This run uses the IHP SG13G2 PDK with a modified .lib file. The gates' delay, capacitance and power values were changed, so the results differ from those of the original IHP SG13G2. The other PDK files (.lef, .gds, wire RC) are unchanged.

## config.mk

```make
export PLATFORM = ihp-sg13g2
export DESIGN_NAME = tff_mod_counter
export DESIGN_NICKNAME = d
export VERILOG_FILES = /design/src/rtl/tff_pkg.sv /design/src/rtl/tff_stage.sv /design/src/rtl/tff_mod_counter.sv
export SDC_FILE = /design/constraint.sdc
export NUM_CORES = 1
export LEC_CHECK = 0
export ABC_AREA = 1
export ABC_CLOCK_PERIOD_IN_PS = 800
export BUFFER_PORTS_ARGS = -buffer_cell sg13g2_buf_2
export CAP_MARGIN = 15
export CELL_PAD_IN_SITES_DETAIL_PLACEMENT = 1
export CELL_PAD_IN_SITES_GLOBAL_PLACEMENT = 2
export CORE_AREA = 25 25 88 91
export CTS_CLUSTER_DIAMETER = 100
export DETAILED_ROUTE_END_ITERATION = 8
export DIE_AREA = 0 0 113 116
export LIB_FILES = /design/modified/sg13g2_stdcell_typ_1p20V_25C.lib
export PLACE_DENSITY = 0.58
export SYNTH_ARGS = -nofsm -noshare
export SYNTH_HDL_FRONTEND = slang
export SYNTH_SLANG_ARGS = --single-unit
```

## constraint.sdc

```tcl
create_clock -name CP -period 0.8 [get_ports CP]
set_clock_uncertainty 0.1 [all_clocks]
set_input_delay 0.04 -clock CP [delete_from_list [all_inputs] [get_ports CP]]
set_output_delay 0.04 -clock CP [all_outputs]
set_load 0.01 [all_outputs]
```

## src/rtl/tff_pkg.sv

```systemverilog
// Shared types and next-count rule for the toggle-stage modulo counter.
// Optional up/down counting is selected with the TFF_UPDOWN_EN macro.
package tff_pkg;

    localparam int unsigned TFF_MAX_WIDTH = 16;

    typedef enum logic {
        DIR_UP   = 1'b0,
        DIR_DOWN = 1'b1
    } dir_e;

    // Out-of-range counts always recover to zero.
    function automatic logic [31:0] next_count(
        input logic [31:0] q,
        input logic [31:0] modulus,
        input dir_e        dir
    );
        logic [31:0] r;
        if (q >= modulus) begin
            r = '0;
        end else if (dir == DIR_UP) begin
            r = (q == modulus - 32'd1) ? 32'd0 : q + 32'd1;
        end else begin
            r = (q == 32'd0) ? modulus - 32'd1 : q - 32'd1;
        end
        return r;
    endfunction

endpackage

```

## src/rtl/tff_stage.sv

```systemverilog
// Single toggle flip-flop with asynchronous active-low clear.
// QN is derived from the stored bit, never separately registered.
module tff_stage (
    input  logic CP,
    input  logic CD,
    input  logic T,
    output logic Q,
    output logic QN
);

    logic q_q;

    always_ff @(posedge CP or negedge CD) begin
        if (!CD) begin
            q_q <= 1'b0;
        end else if (T) begin
            q_q <= ~q_q;
        end
    end

    assign Q  = q_q;
    assign QN = ~q_q;

endmodule

```

## src/rtl/tff_mod_counter.sv

```systemverilog
// Loadable modulo-N counter built from a column of tff_stage cells.
// Define TFF_UPDOWN_EN to add the UP port and down counting.
module tff_mod_counter
    import tff_pkg::*;
#(
    parameter int unsigned WIDTH   = 4,
    parameter int unsigned MODULUS = 16
) (
    input  logic             CP,
    input  logic             CD,
    input  logic             EN,
    input  logic             LD,
`ifdef TFF_UPDOWN_EN
    input  logic             UP,
`endif
    input  logic [WIDTH-1:0] D,
    output logic [WIDTH-1:0] Q,
    output logic [WIDTH-1:0] QN,
    output logic             TC,
    output logic             CO
);

    localparam logic [31:0] MOD  = 32'(MODULUS);
    localparam logic [31:0] LAST = MOD - 32'd1;

    dir_e             dir;
    logic [31:0]      q_ext;
    logic [31:0]      d_ext;
    logic [31:0]      nxt_ext;
    logic [WIDTH-1:0] q_d;
    logic [WIDTH-1:0] t;
    logic             hit;
    logic             wrap;
    logic             co_q;
    logic             co_d;
    logic             unused_nxt;

    always_comb begin
        dir = DIR_UP;
`ifdef TFF_UPDOWN_EN
        dir = UP ? DIR_UP : DIR_DOWN;
`endif
    end

    assign q_ext      = 32'(Q);
    assign d_ext      = 32'(D);
    assign nxt_ext    = next_count(q_ext, MOD, dir);
    assign unused_nxt = ^nxt_ext[31:WIDTH];

    assign hit = (dir == DIR_UP) ? (q_ext == LAST)
                                 : (q_ext == 32'd0);

    always_comb begin
        q_d = Q;
        if (LD) begin
            q_d = (d_ext < MOD) ? D : '0;
        end else if (EN) begin
            q_d = nxt_ext[WIDTH-1:0];
        end
    end

    // Each stage flips exactly where current and next count differ.
    assign t = Q ^ q_d;

    assign wrap = EN & ~LD & hit;
    assign TC   = CD & wrap;
    assign co_d = co_q ^ wrap;

    always_ff @(posedge CP or negedge CD) begin
        if (!CD) begin
            co_q <= 1'b0;
        end else begin
            co_q <= co_d;
        end
    end

    assign CO = co_q;

    for (genvar i = 0; i < int'(WIDTH); i++) begin : g_stage
        tff_stage u_stage (
            .CP (CP),
            .CD (CD),
            .T  (t[i]),
            .Q  (Q[i]),
            .QN (QN[i])
        );
    end

endmodule

```

## ihp-sg13g2_excerpts/config.mk

```make
# Excerpt of ihp-sg13g2/config.mk
# A value set with ?= is a default, which the design's own settings replace.
export DONT_USE_CELLS += \
sg13g2_lgcp_1 \
sg13g2_sighold \
sg13g2_slgcp_1 \
sg13g2_dfrbp_2
export CORE_MARGIN ?= 17.5
export PLACE_DENSITY ?= 0.65
export MIN_ROUTING_LAYER    ?= Metal2
export MAX_ROUTING_LAYER    ?= Metal5
```

## ihp-sg13g2_excerpts/tech.lef

```lef
# Excerpt of ihp-sg13g2/lef/sg13g2_tech.lef
LAYER Metal1
  TYPE ROUTING ;
  DIRECTION HORIZONTAL ;
  PITCH 0.42 ;
  WIDTH 0.16 ;
END Metal1
LAYER Metal2
  TYPE ROUTING ;
  DIRECTION VERTICAL ;
  PITCH 0.48 ;
  WIDTH 0.20 ;
END Metal2
LAYER Metal3
  TYPE ROUTING ;
  DIRECTION HORIZONTAL ;
  PITCH 0.42 ;
  WIDTH 0.20 ;
END Metal3
LAYER Metal4
  TYPE ROUTING ;
  DIRECTION VERTICAL ;
  PITCH 0.48 ;
  WIDTH 0.20 ;
END Metal4
LAYER Metal5
  TYPE ROUTING ;
  DIRECTION HORIZONTAL ;
  PITCH 0.42 ;
  WIDTH 0.20 ;
END Metal5
# Excerpt of ihp-sg13g2/lef/sg13g2_stdcell.lef
SITE CoreSite
  CLASS CORE ;
  SIZE 0.48 BY 3.78 ;
END CoreSite
```

## ihp-sg13g2_excerpts/setRC.tcl

```tcl
# Excerpt of ihp-sg13g2/setRC.tcl
# Resistance in kohm and capacitance in pF, per um of wire. Final timing uses extracted values instead.
set_layer_rc -layer Metal2 -resistance 2.53519E-03 -capacitance 1.69121E-04
set_layer_rc -layer Metal3 -resistance 1.54329E-03 -capacitance 1.82832E-04
set_layer_rc -layer Metal4 -resistance 6.31424E-04 -capacitance 1.66454E-04
set_layer_rc -layer Metal5 -resistance 6.84051E-04 -capacitance 8.57431E-05
set_wire_rc -signal -resistance 2.07259E-03 -capacitance 1.73072E-04
set_wire_rc -clock -resistance 2.48603E-03 -capacitance 1.44812E-04
```

## ihp-sg13g2_excerpts/modified/cells.lib

```liberty
/* modified .lib (not the original values) */
/* An excerpt, not the whole library; the values are the modified ones that the flow read. It holds,
   for a selection of cell families, the type with the most total area after synthesis. Some cells
   of the worst setup path after layout are included. Some of that path's arcs have their delay
   table, with only the index points near the path's slews and loads. Further tables are examples,
   with their first few index points only. Everything else is left out. */
/* /design/modified/sg13g2_stdcell_typ_1p20V_25C.lib (modified) */
library (sg13g2_stdcell_typ_1p20V_25C) {
  delay_model : table_lookup;
  capacitive_load_unit (1,pf);
  leakage_power_unit : "1pW";
  time_unit : "1ns";
  voltage_unit : "1V";
  nom_voltage : 1.2;
  power_lut_template (POWER_7x7ds1) {
    variable_1 : input_transition_time;
    variable_2 : total_output_net_capacitance;
  }
  lu_table_template (TIMING_DELAY_7x7ds1) {
    variable_1 : input_net_transition;
    variable_2 : total_output_net_capacitance;
  }
  power_lut_template (passive_POWER_7x1ds1) {
    variable_1 : input_transition_time;
  }
  cell (sg13g2_buf_1) {
    area : 7.2576;
    cell_leakage_power : 62.8807;
    pin (X) {
      direction : "output";
      function : "A";
      max_capacitance : 0.3;
    }
    pin (A) {
      direction : "input";
      capacitance : 0.00242183;
    }
  }
  cell (sg13g2_buf_2) {
    area : 9.072;
    pin (X) {
      direction : "output";
      function : "A";
      max_capacitance : 0.6;
      timing () {
        related_pin : "A";
        timing_sense : positive_unate;
        timing_type : combinational;
        cell_rise (TIMING_DELAY_7x7ds1) {
          index_1 ("0.0186, 0.0966, 0.174");
          index_2 ("0.001, 0.0468");
          values ( \
            "0.0403692, 0.0908654", \
            "0.067326, 0.118601", \
            "0.0847678, 0.137109" \
          );
        }
      }
    }
    pin (A) {
      direction : "input";
      capacitance : 0.00280261;
    }
  }
  cell (sg13g2_dfrbpq_1) {
    area : 48.9888;
    cell_leakage_power : 377.782;
    pin (Q) {
      direction : "output";
      function : "IQ";
      max_capacitance : 0.3;
      timing () {
        related_pin : "CLK";
        timing_sense : non_unate;
        timing_type : rising_edge;
        cell_rise (TIMING_DELAY_7x7ds1) {
          index_1 ("0.0186, 0.0966");
          index_2 ("0.001, 0.0234, 0.039");
          values ( \
            "0.118797, 0.168383, 0.201303", \
            "0.147351, 0.197374, 0.230382" \
          );
        }
      }
    }
    pin (CLK) {
      direction : "input";
      capacitance : 0.00293586;
      internal_power () {
        rise_power (passive_POWER_7x1ds1) {
          index_1 ("0.0186, 0.0966, 0.174");
          values ( \
            "0.0101631, 0.00980766, 0.00983195" \
          );
        }
      }
    }
    pin (D) {
      direction : "input";
      capacitance : 0.0015048;
    }
    pin (RESET_B) {
      direction : "input";
      capacitance : 0.00539186;
    }
    ff (IQ,IQN) {
      clear : "RESET_B'";
      clocked_on : "CLK";
      next_state : "D";
    }
  }
  cell (sg13g2_inv_1) {
    area : 5.4432;
    cell_leakage_power : 35.9118;
    pin (Y) {
      direction : "output";
      function : "!(A)";
      max_capacitance : 0.3;
      timing () {
        related_pin : "A";
        timing_sense : negative_unate;
        timing_type : combinational;
        cell_rise (TIMING_DELAY_7x7ds1) {
          index_1 ("0.0186, 0.0966");
          index_2 ("0.001, 0.0234, 0.039");
          values ( \
            "0.0150122, 0.0619747, 0.09354", \
            "0.0290784, 0.0929867, 0.12581" \
          );
        }
      }
      internal_power () {
        related_pin : "A";
        rise_power (POWER_7x7ds1) {
          index_1 ("0.0186, 0.0966");
          index_2 ("0.001, 0.0234, 0.039");
          values ( \
            "0.00142727, 0.00183538, 0.00182977", \
            "0.00142684, 0.0016082, 0.00168026" \
          );
        }
      }
    }
    pin (A) {
      direction : "input";
      capacitance : 0.00392841;
    }
  }
  cell (sg13g2_nand2_1) {
    area : 7.2576;
    cell_leakage_power : 75.5584;
    pin (Y) {
      direction : "output";
      function : "!(A*B)";
      max_capacitance : 0.3;
      internal_power () {
        related_pin : "B";
        rise_power (POWER_7x7ds1) {
          index_1 ("0.0186, 0.0966, 0.174");
          index_2 ("0.001, 0.0234");
          values ( \
            "0.00157288, 0.00169185", \
            "0.00144987, 0.00158208", \
            "0.00154368, 0.00153236" \
          );
        }
      }
    }
    pin (A) {
      direction : "input";
      capacitance : 0.00383829;
    }
    pin (B) {
      direction : "input";
      capacitance : 0.0039609;
    }
  }
  cell (sg13g2_nand4_1) {
    area : 10.8864;
    pin (Y) {
      direction : "output";
      function : "!(A*B*C*D)";
      max_capacitance : 0.3;
      timing () {
        related_pin : "B";
        timing_sense : negative_unate;
        timing_type : combinational;
        cell_fall (TIMING_DELAY_7x7ds1) {
          index_1 ("0.0186, 0.0966, 0.174");
          index_2 ("0.001, 0.0234, 0.039");
          values ( \
            "0.0441584, 0.154503, 0.23035", \
            "0.0602048, 0.17436, 0.250579", \
            "0.0716323, 0.193189, 0.269968" \
          );
        }
      }
    }
    pin (A) {
      direction : "input";
      capacitance : 0.00381847;
    }
    pin (B) {
      direction : "input";
      capacitance : 0.00400375;
    }
    pin (C) {
      direction : "input";
      capacitance : 0.00402866;
    }
    pin (D) {
      direction : "input";
      capacitance : 0.00398912;
    }
  }
  cell (sg13g2_nor2b_2) {
    area : 12.7008;
    cell_leakage_power : 199.318;
    pin (Y) {
      direction : "output";
      function : "!(A+!B_N)";
      max_capacitance : 0.6;
      timing () {
        related_pin : "A";
        timing_sense : negative_unate;
        timing_type : combinational;
        cell_rise (TIMING_DELAY_7x7ds1) {
          index_1 ("0.0186, 0.0966, 0.174");
          index_2 ("0.001, 0.0468, 0.078");
          values ( \
            "0.0347157, 0.188617, 0.290514", \
            "0.057975, 0.228535, 0.330589", \
            "0.0697246, 0.266479, 0.369989" \
          );
        }
      }
    }
    pin (A) {
      direction : "input";
      capacitance : 0.00544478;
    }
    pin (B_N) {
      direction : "input";
      capacitance : 0.00257325;
    }
  }
  cell (sg13g2_o21ai_1) {
    area : 9.072;
    cell_leakage_power : 84.8488;
    pin (Y) {
      direction : "output";
      function : "!((A1+A2)*B1)";
      max_capacitance : 0.3;
      timing () {
        related_pin : "A1";
        timing_sense : negative_unate;
        timing_type : combinational;
        cell_rise (TIMING_DELAY_7x7ds1) {
          index_1 ("0.0186, 0.0966");
          index_2 ("0.001, 0.0234");
          values ( \
            "0.0581521, 0.194555", \
            "0.082953, 0.222748" \
          );
        }
      }
    }
    pin (A1) {
      direction : "input";
      capacitance : 0.003911;
    }
    pin (A2) {
      direction : "input";
      capacitance : 0.0038751;
    }
    pin (B1) {
      direction : "input";
      capacitance : 0.00372317;
    }
  }
}
```

# results with the modified .lib
## Word-level counts from Yosys, hierarchy flattened

Cells that the tools add are included.

- Eq/ne operators: 1
- Bitwise logic cells: 10
- Multiplexer cells: 5
- Add/sub/neg operators: 1
- Magnitude comparators: 2

Operators by type and width:

| cell | number |
|---|---|
| 4-bit 2-to-1 mux | 5 |
| 4-bit by 5-bit greater-or-equal comparator with 1-bit output, second input constant | 1 |
| 4-bit by 5-bit < comparator with 1-bit output, second input constant | 1 |
| 1-bit inverter | 5 |
| 4-bit by 1-bit adder with 4-bit output, second input constant | 1 |
| 4-bit == test, second input constant | 1 |
| 4-bit XOR | 1 |
| 1-bit AND | 3 |
| 1-bit XOR | 1 |

- Bits in registers: 5
- Logic and storage cells: 24

## Logic depth before layout (Yosys ltp)

- Depth in word-level cells: 6
- Mapped depth: 7

## By module

A second synthesis with hierarchy kept.

- Cells, all modules: 55
- Area, all modules: 660.4 um^2

By module, submodules not included:

| module | area an instance (um^2) | cells each | times used |
|---|---|---|---|
| tff_stage | 87.1 | 5 | 4 |
| tff_mod_counter | 312.1 | 35 | 1 |

## Least setup slack after synthesis

Ideal clock, no wire load.

- Path kind: register -> register
- Start: reg g_stage[0].u_stage.q_q
- End: reg g_stage[3].u_stage.q_q
- Cell stages (with the launch flop): 7
- Arrival: 0.384 ns
- Data required time: 0.614 ns
- Path buffers: 0
- Slack: 0.230 ns
- Period minus slack after synthesis: 0.570 ns
- Cells stage by stage: dfrbpq_1 -> nand2_1 -> nor2_2 -> nand2_1 -> nand2_1 -> nand2_1 -> inv_1

- Cells in the longest elaborated chain, start to end: 6
- Elaborated cells between the ends (all ways): 8
- Classes of those cells: add/sub (1); order compare (1); eq/ne (1); mux (4); bitwise (1)

RTL lines:

| item | line | source |
|---|---|---|
| from (decl) | tff_stage.sv:11 | `logic q_q;` |
| from (signal assigned) | tff_stage.sv:17 | `q_q <= ~q_q;` |
| 4-bit by 1-bit adder with 4-bit output / 4-bit == test (equally long branches) | tff_pkg.sv:22 | `r = (q == modulus - 32'd1) ? 32'd0 : q + 32'd1;` |
| 4-bit 2-to-1 mux | tff_pkg.sv:22 |  |
| 4-bit 2-to-1 mux * | tff_pkg.sv:19 | `if (q >= modulus) begin` |
| 4-bit 2-to-1 mux * | tff_mod_counter.sv:57 | `end else if (EN) begin` |
| 4-bit 2-to-1 mux * | tff_mod_counter.sv:55 | `if (LD) begin` |
| 4-bit XOR * | tff_mod_counter.sv:63 | `assign t = Q ^ q_d;` |
| to (signal assigned) | tff_stage.sv:17 |  |
| to (decl) | tff_stage.sv:11 |  |

Every way passes the cells marked *; elsewhere a longest branch is shown, timed or not.
A chain may end at the register's enable or synchronous reset.

## Worst setup path in the final report

- Start: reg g_stage[1].u_stage.q_q
- End: out TC

- Cells in the longest elaborated chain, start to end: 3

RTL lines:

| item | line | source |
|---|---|---|
| from (decl) | tff_stage.sv:11 |  |
| from (signal assigned) | tff_stage.sv:17 |  |
| 4-bit == test | tff_mod_counter.sv:50 | `assign hit = (dir == DIR_UP) ? (q_ext == LAST)` |
| 1-bit AND | tff_mod_counter.sv:65 | `assign wrap = EN & ~LD & hit;` |
| 1-bit AND | tff_mod_counter.sv:66 | `assign TC = CD & wrap;` |
| to (decl) | tff_mod_counter.sv:19 | `output logic TC,` |

No other way between the ends.

## The excerpt's cells in the synthesized netlist

Cells by type:

| library cell | number | total area (um^2) |
|---|---|---|
| dfrbpq_1 | 5 | 244.9 |
| nand2_1 | 13 | 94.3 |
| inv_1 | 12 | 65.3 |
| buf_1 | 8 | 58.1 |
| nand4_1 | 2 | 21.8 |
| o21ai_1 | 2 | 18.1 |
| nor2b_2 | 1 | 12.7 |
| types not in the excerpt (6) | 7 | 79.8 |
| all cells | 50 | 595.1 |

## Cell delays on the worst setup path of the routed design

Loads are pin plus wire capacitance. Wire resistance can move a delay away from a plain table lookup.

- Path kind: register -> output
- Launch clock arrival: 0.0983 ns

Arcs:

| library cell | timing arc | edges | wire delay to the input (ns) | slew at the input (ns) | load capacitance (pF) | cell delay (ns) |
|---|---|---|---|---|---|---|
| dfrbpq_1 | CLK -> Q | rise -> rise | 0.0000 | 0.0244 | 0.0176 | 0.1577 |
| nand2_2 | B -> Y | rise -> fall | 0.0002 | 0.0603 | 0.0174 | 0.0523 |
| inv_1 | A -> Y | fall -> rise | 0.0002 | 0.0400 | 0.0053 | 0.0288 |
| nand4_1 | B -> Y | rise -> fall | 0.0000 | 0.0239 | 0.0123 | 0.1010 |
| nor2b_2 | A -> Y | fall -> rise | 0.0001 | 0.1029 | 0.0044 | 0.0718 |
| buf_2 | A -> X | rise -> rise | 0.0000 | 0.0581 | 0.0134 | 0.0677 |

- Arrival: 0.5784 ns
- Data required time: 0.6600 ns
- Slack: 0.0816 ns

# results with the modified .lib
==> qor.txt <==
Post-synth top flop - dfrbpq_1
Final Cell Area - 762 um2
max_cap viols - 0
Placed Area - 691 um2
crit-path cells - nand2_2 -> inv_1 -> nand4_1 -> nor2b_2 -> buf_2
initial antenna violation count - 0
synth cell count leaders - 13 x nand2_1, 12 x inv_1, 8 x buf_1
Total GRT Usage - 0.0160
Worst Reg-to-Reg Cells - 6
Initial Util - 0.148
first-pass GRT wire length - 2080 um
CP required - 660 ps
Seq/Total Area, Yosys - 0.412
Static Leak - 139 nW
relative slew slack - 0.959
Fmax achieved - 1.39 GHz
# DRC - 0
critical path's largest stage delay - 160 ps
gpl congestion - 0.506
vias in the first global route - 331
cell taking the most area after synthesis - dfrbpq_1
Yosys cell types - 13
Antenna Violating Nets Remaining - 0
crit path to - TC
WP data arrival - 580 ps
NumNets Final - 75
critical path launch point - g_stage[1].u_stage.Q
dpl hpwl - 1260 um
Setup-failing EPs final - 0
largest net degree at the start of global routing - 8
Cell Area, Synth - 595 um2
final slew viol count - 0
CTS buffer count - 3
final hold vios - 0
Worst-Margin Slew - 103 ps
initial DRC count - 12
Wirelength per Cell - 21.7 um
fin crit share - 0.898
Ys Warns - 1
synth top area cells - dfrbpq_1 41%, nand2_1 16%, inv_1 11%
Clock Tree Root - buf_2
total wire length - 1430 um
H-Tree Depth - 1
Crit. End Element - output pin
RSZ-0062 raised after global routing - false
crit path kind - register to output pin
clock insertion delay at the later pin of the skew report - 100 ps
worst-path maximum fanout - 3
setup TNS - 0 ps
diodes inserted - 0
Syn Nets - 58
Die Height - 116 um
RR Endpoint - CO
max-fanout violation count - 0
reg-to-reg slack, setup - 160 ps
clk slew on worst S/H paths - 30 ps
Port Buffer Count - 17
min Tclk post-route - 718 ps
CTS tree - built
status - completed
clk buf depth - 2
Pre-Repair DR Iteration Count - 2
Core Rows - 17
Yosys reg bits - 5
DR vias/cell - 4.76
CP Launch Type - register
peak supply drop - 2160 uV
average cell area after synthesis - 11.9 um2
core box area - 4010 um2
Clock Sink Count - 5
Critical-path top delay cell - dfrbpq_1
most frequent cell after synthesis - nand2_1
Cells after Synth - 50
share of layout cells above drive strength 1 - 0.394
tap cells - 0
Yosys top cell area share - 0.412
PwrDens - 980 nW/um2
reg-to-reg startpoint - g_stage[1].u_stage.Q
total number of vias - 314
HP Class - primary input to register
die area - 13100 um2
# IOs - 18
Layout area overhead - 28.0%
die width - 113 um
grt ovf - 0
## cell usage in the layout, fill, tap and decap left out, drive strengths merged
master,instances
nand4,2
o21ai,2
inv,13
nand2b,1
buf,23
nand3b,1
nand3,2
nor2,1
nor2b,1
nand2,14
dfrbpq,5
dlygate4sd3,1
## layout make-up
class / count / area, um2
inverters: 13 / 83.5
multi-input cells: 24 / 212
clock buffers: 4 / 36.3
fillers: 324 / 3250
flip-flops and latches: 5 / 245
repair buffers: 20 / 185
## metal layers
metal   global-route usage  vias to the layer above  wire [um]
Metal1                   -                      176          -
Metal2              0.0306                      138        607
Metal3              0.0328                        0        823
Metal4                   0                        0          0
Metal5                   0                        -          0
## state kept, by name, summed over array words and instances, names as in the netlist
signal / flops
g_stage.u_stage.Q: 4
CO: 1
## worst min path at each step
| stage | from | to | slack, ps | cells past startpoint |
|---|---|---|---|---|
| floorplan | CD | CO | 10 | 0 |
| CTS | D[0] | g_stage[0].u_stage.Q | 3 | 4 |
| detailed placement | CD | g_stage[1].u_stage.Q | 110 | 1 |
| global placement | CD | g_stage[1].u_stage.Q | 110 | 1 |
| finish | D[0] | g_stage[0].u_stage.Q | 4 | 4 |
| global route | D[0] | g_stage[0].u_stage.Q | 1 | 4 |
## critical path, delay by kind of cell, from the launching register on
family / cells / cell delay, ps
DFF: 1 / 160
and+or+nand+nor: 3 / 220
buffers and inverters: 2 / 100
## per-stage QoR
step / instances / hold WS, ps / utilization / setup WS [ps] / total power [mW]
final: 66 / 3.89 / 0.190 / 81.6 / 0.747
after global routing: 66 / 1.48 / 0.190 / 1.50 / 0.801
after CTS: 64 / 2.63 / 0.186 / 16.8 / 0.759
after detailed placement: 59 / 106 / 0.172 / 136 / 0.577
after global placement: 59 / 109 / 0.172 / 159 / 0.577
after floorplan: 50 / 13.7 / - / 230 / 0.493
## repair_timing
| action | in CTS | in global routing |
|---|---|---|
| setup buffers | 0 | 2 |
| hold buffers | 1 | 0 |
| endpoints found under the hold margin | 3 | 0 |
| setup endpoints to repair | 0 | 1 |
| gates resized for setup | 0 | 1 |
## cells by family (layout without fill, tap and decap cells)
group	after synthesis	count (layout)	share of synthesized area
AND/OR/NAND/NOR	22	22	0.320
buffers and inverters	21	37	0.238
flip-flops	5	5	0.412
AO/OA/AOI/OAI	2	2	0.0305
## report_power, final
part	switching [mW]	internal [mW]	total (mW)
Combinational	0.0964	0.0822	0.179
Clock	0.0656	0.109	0.175
Sequential	0.0300	0.363	0.393
Note: power is estimated with default switching activity, not from simulation.
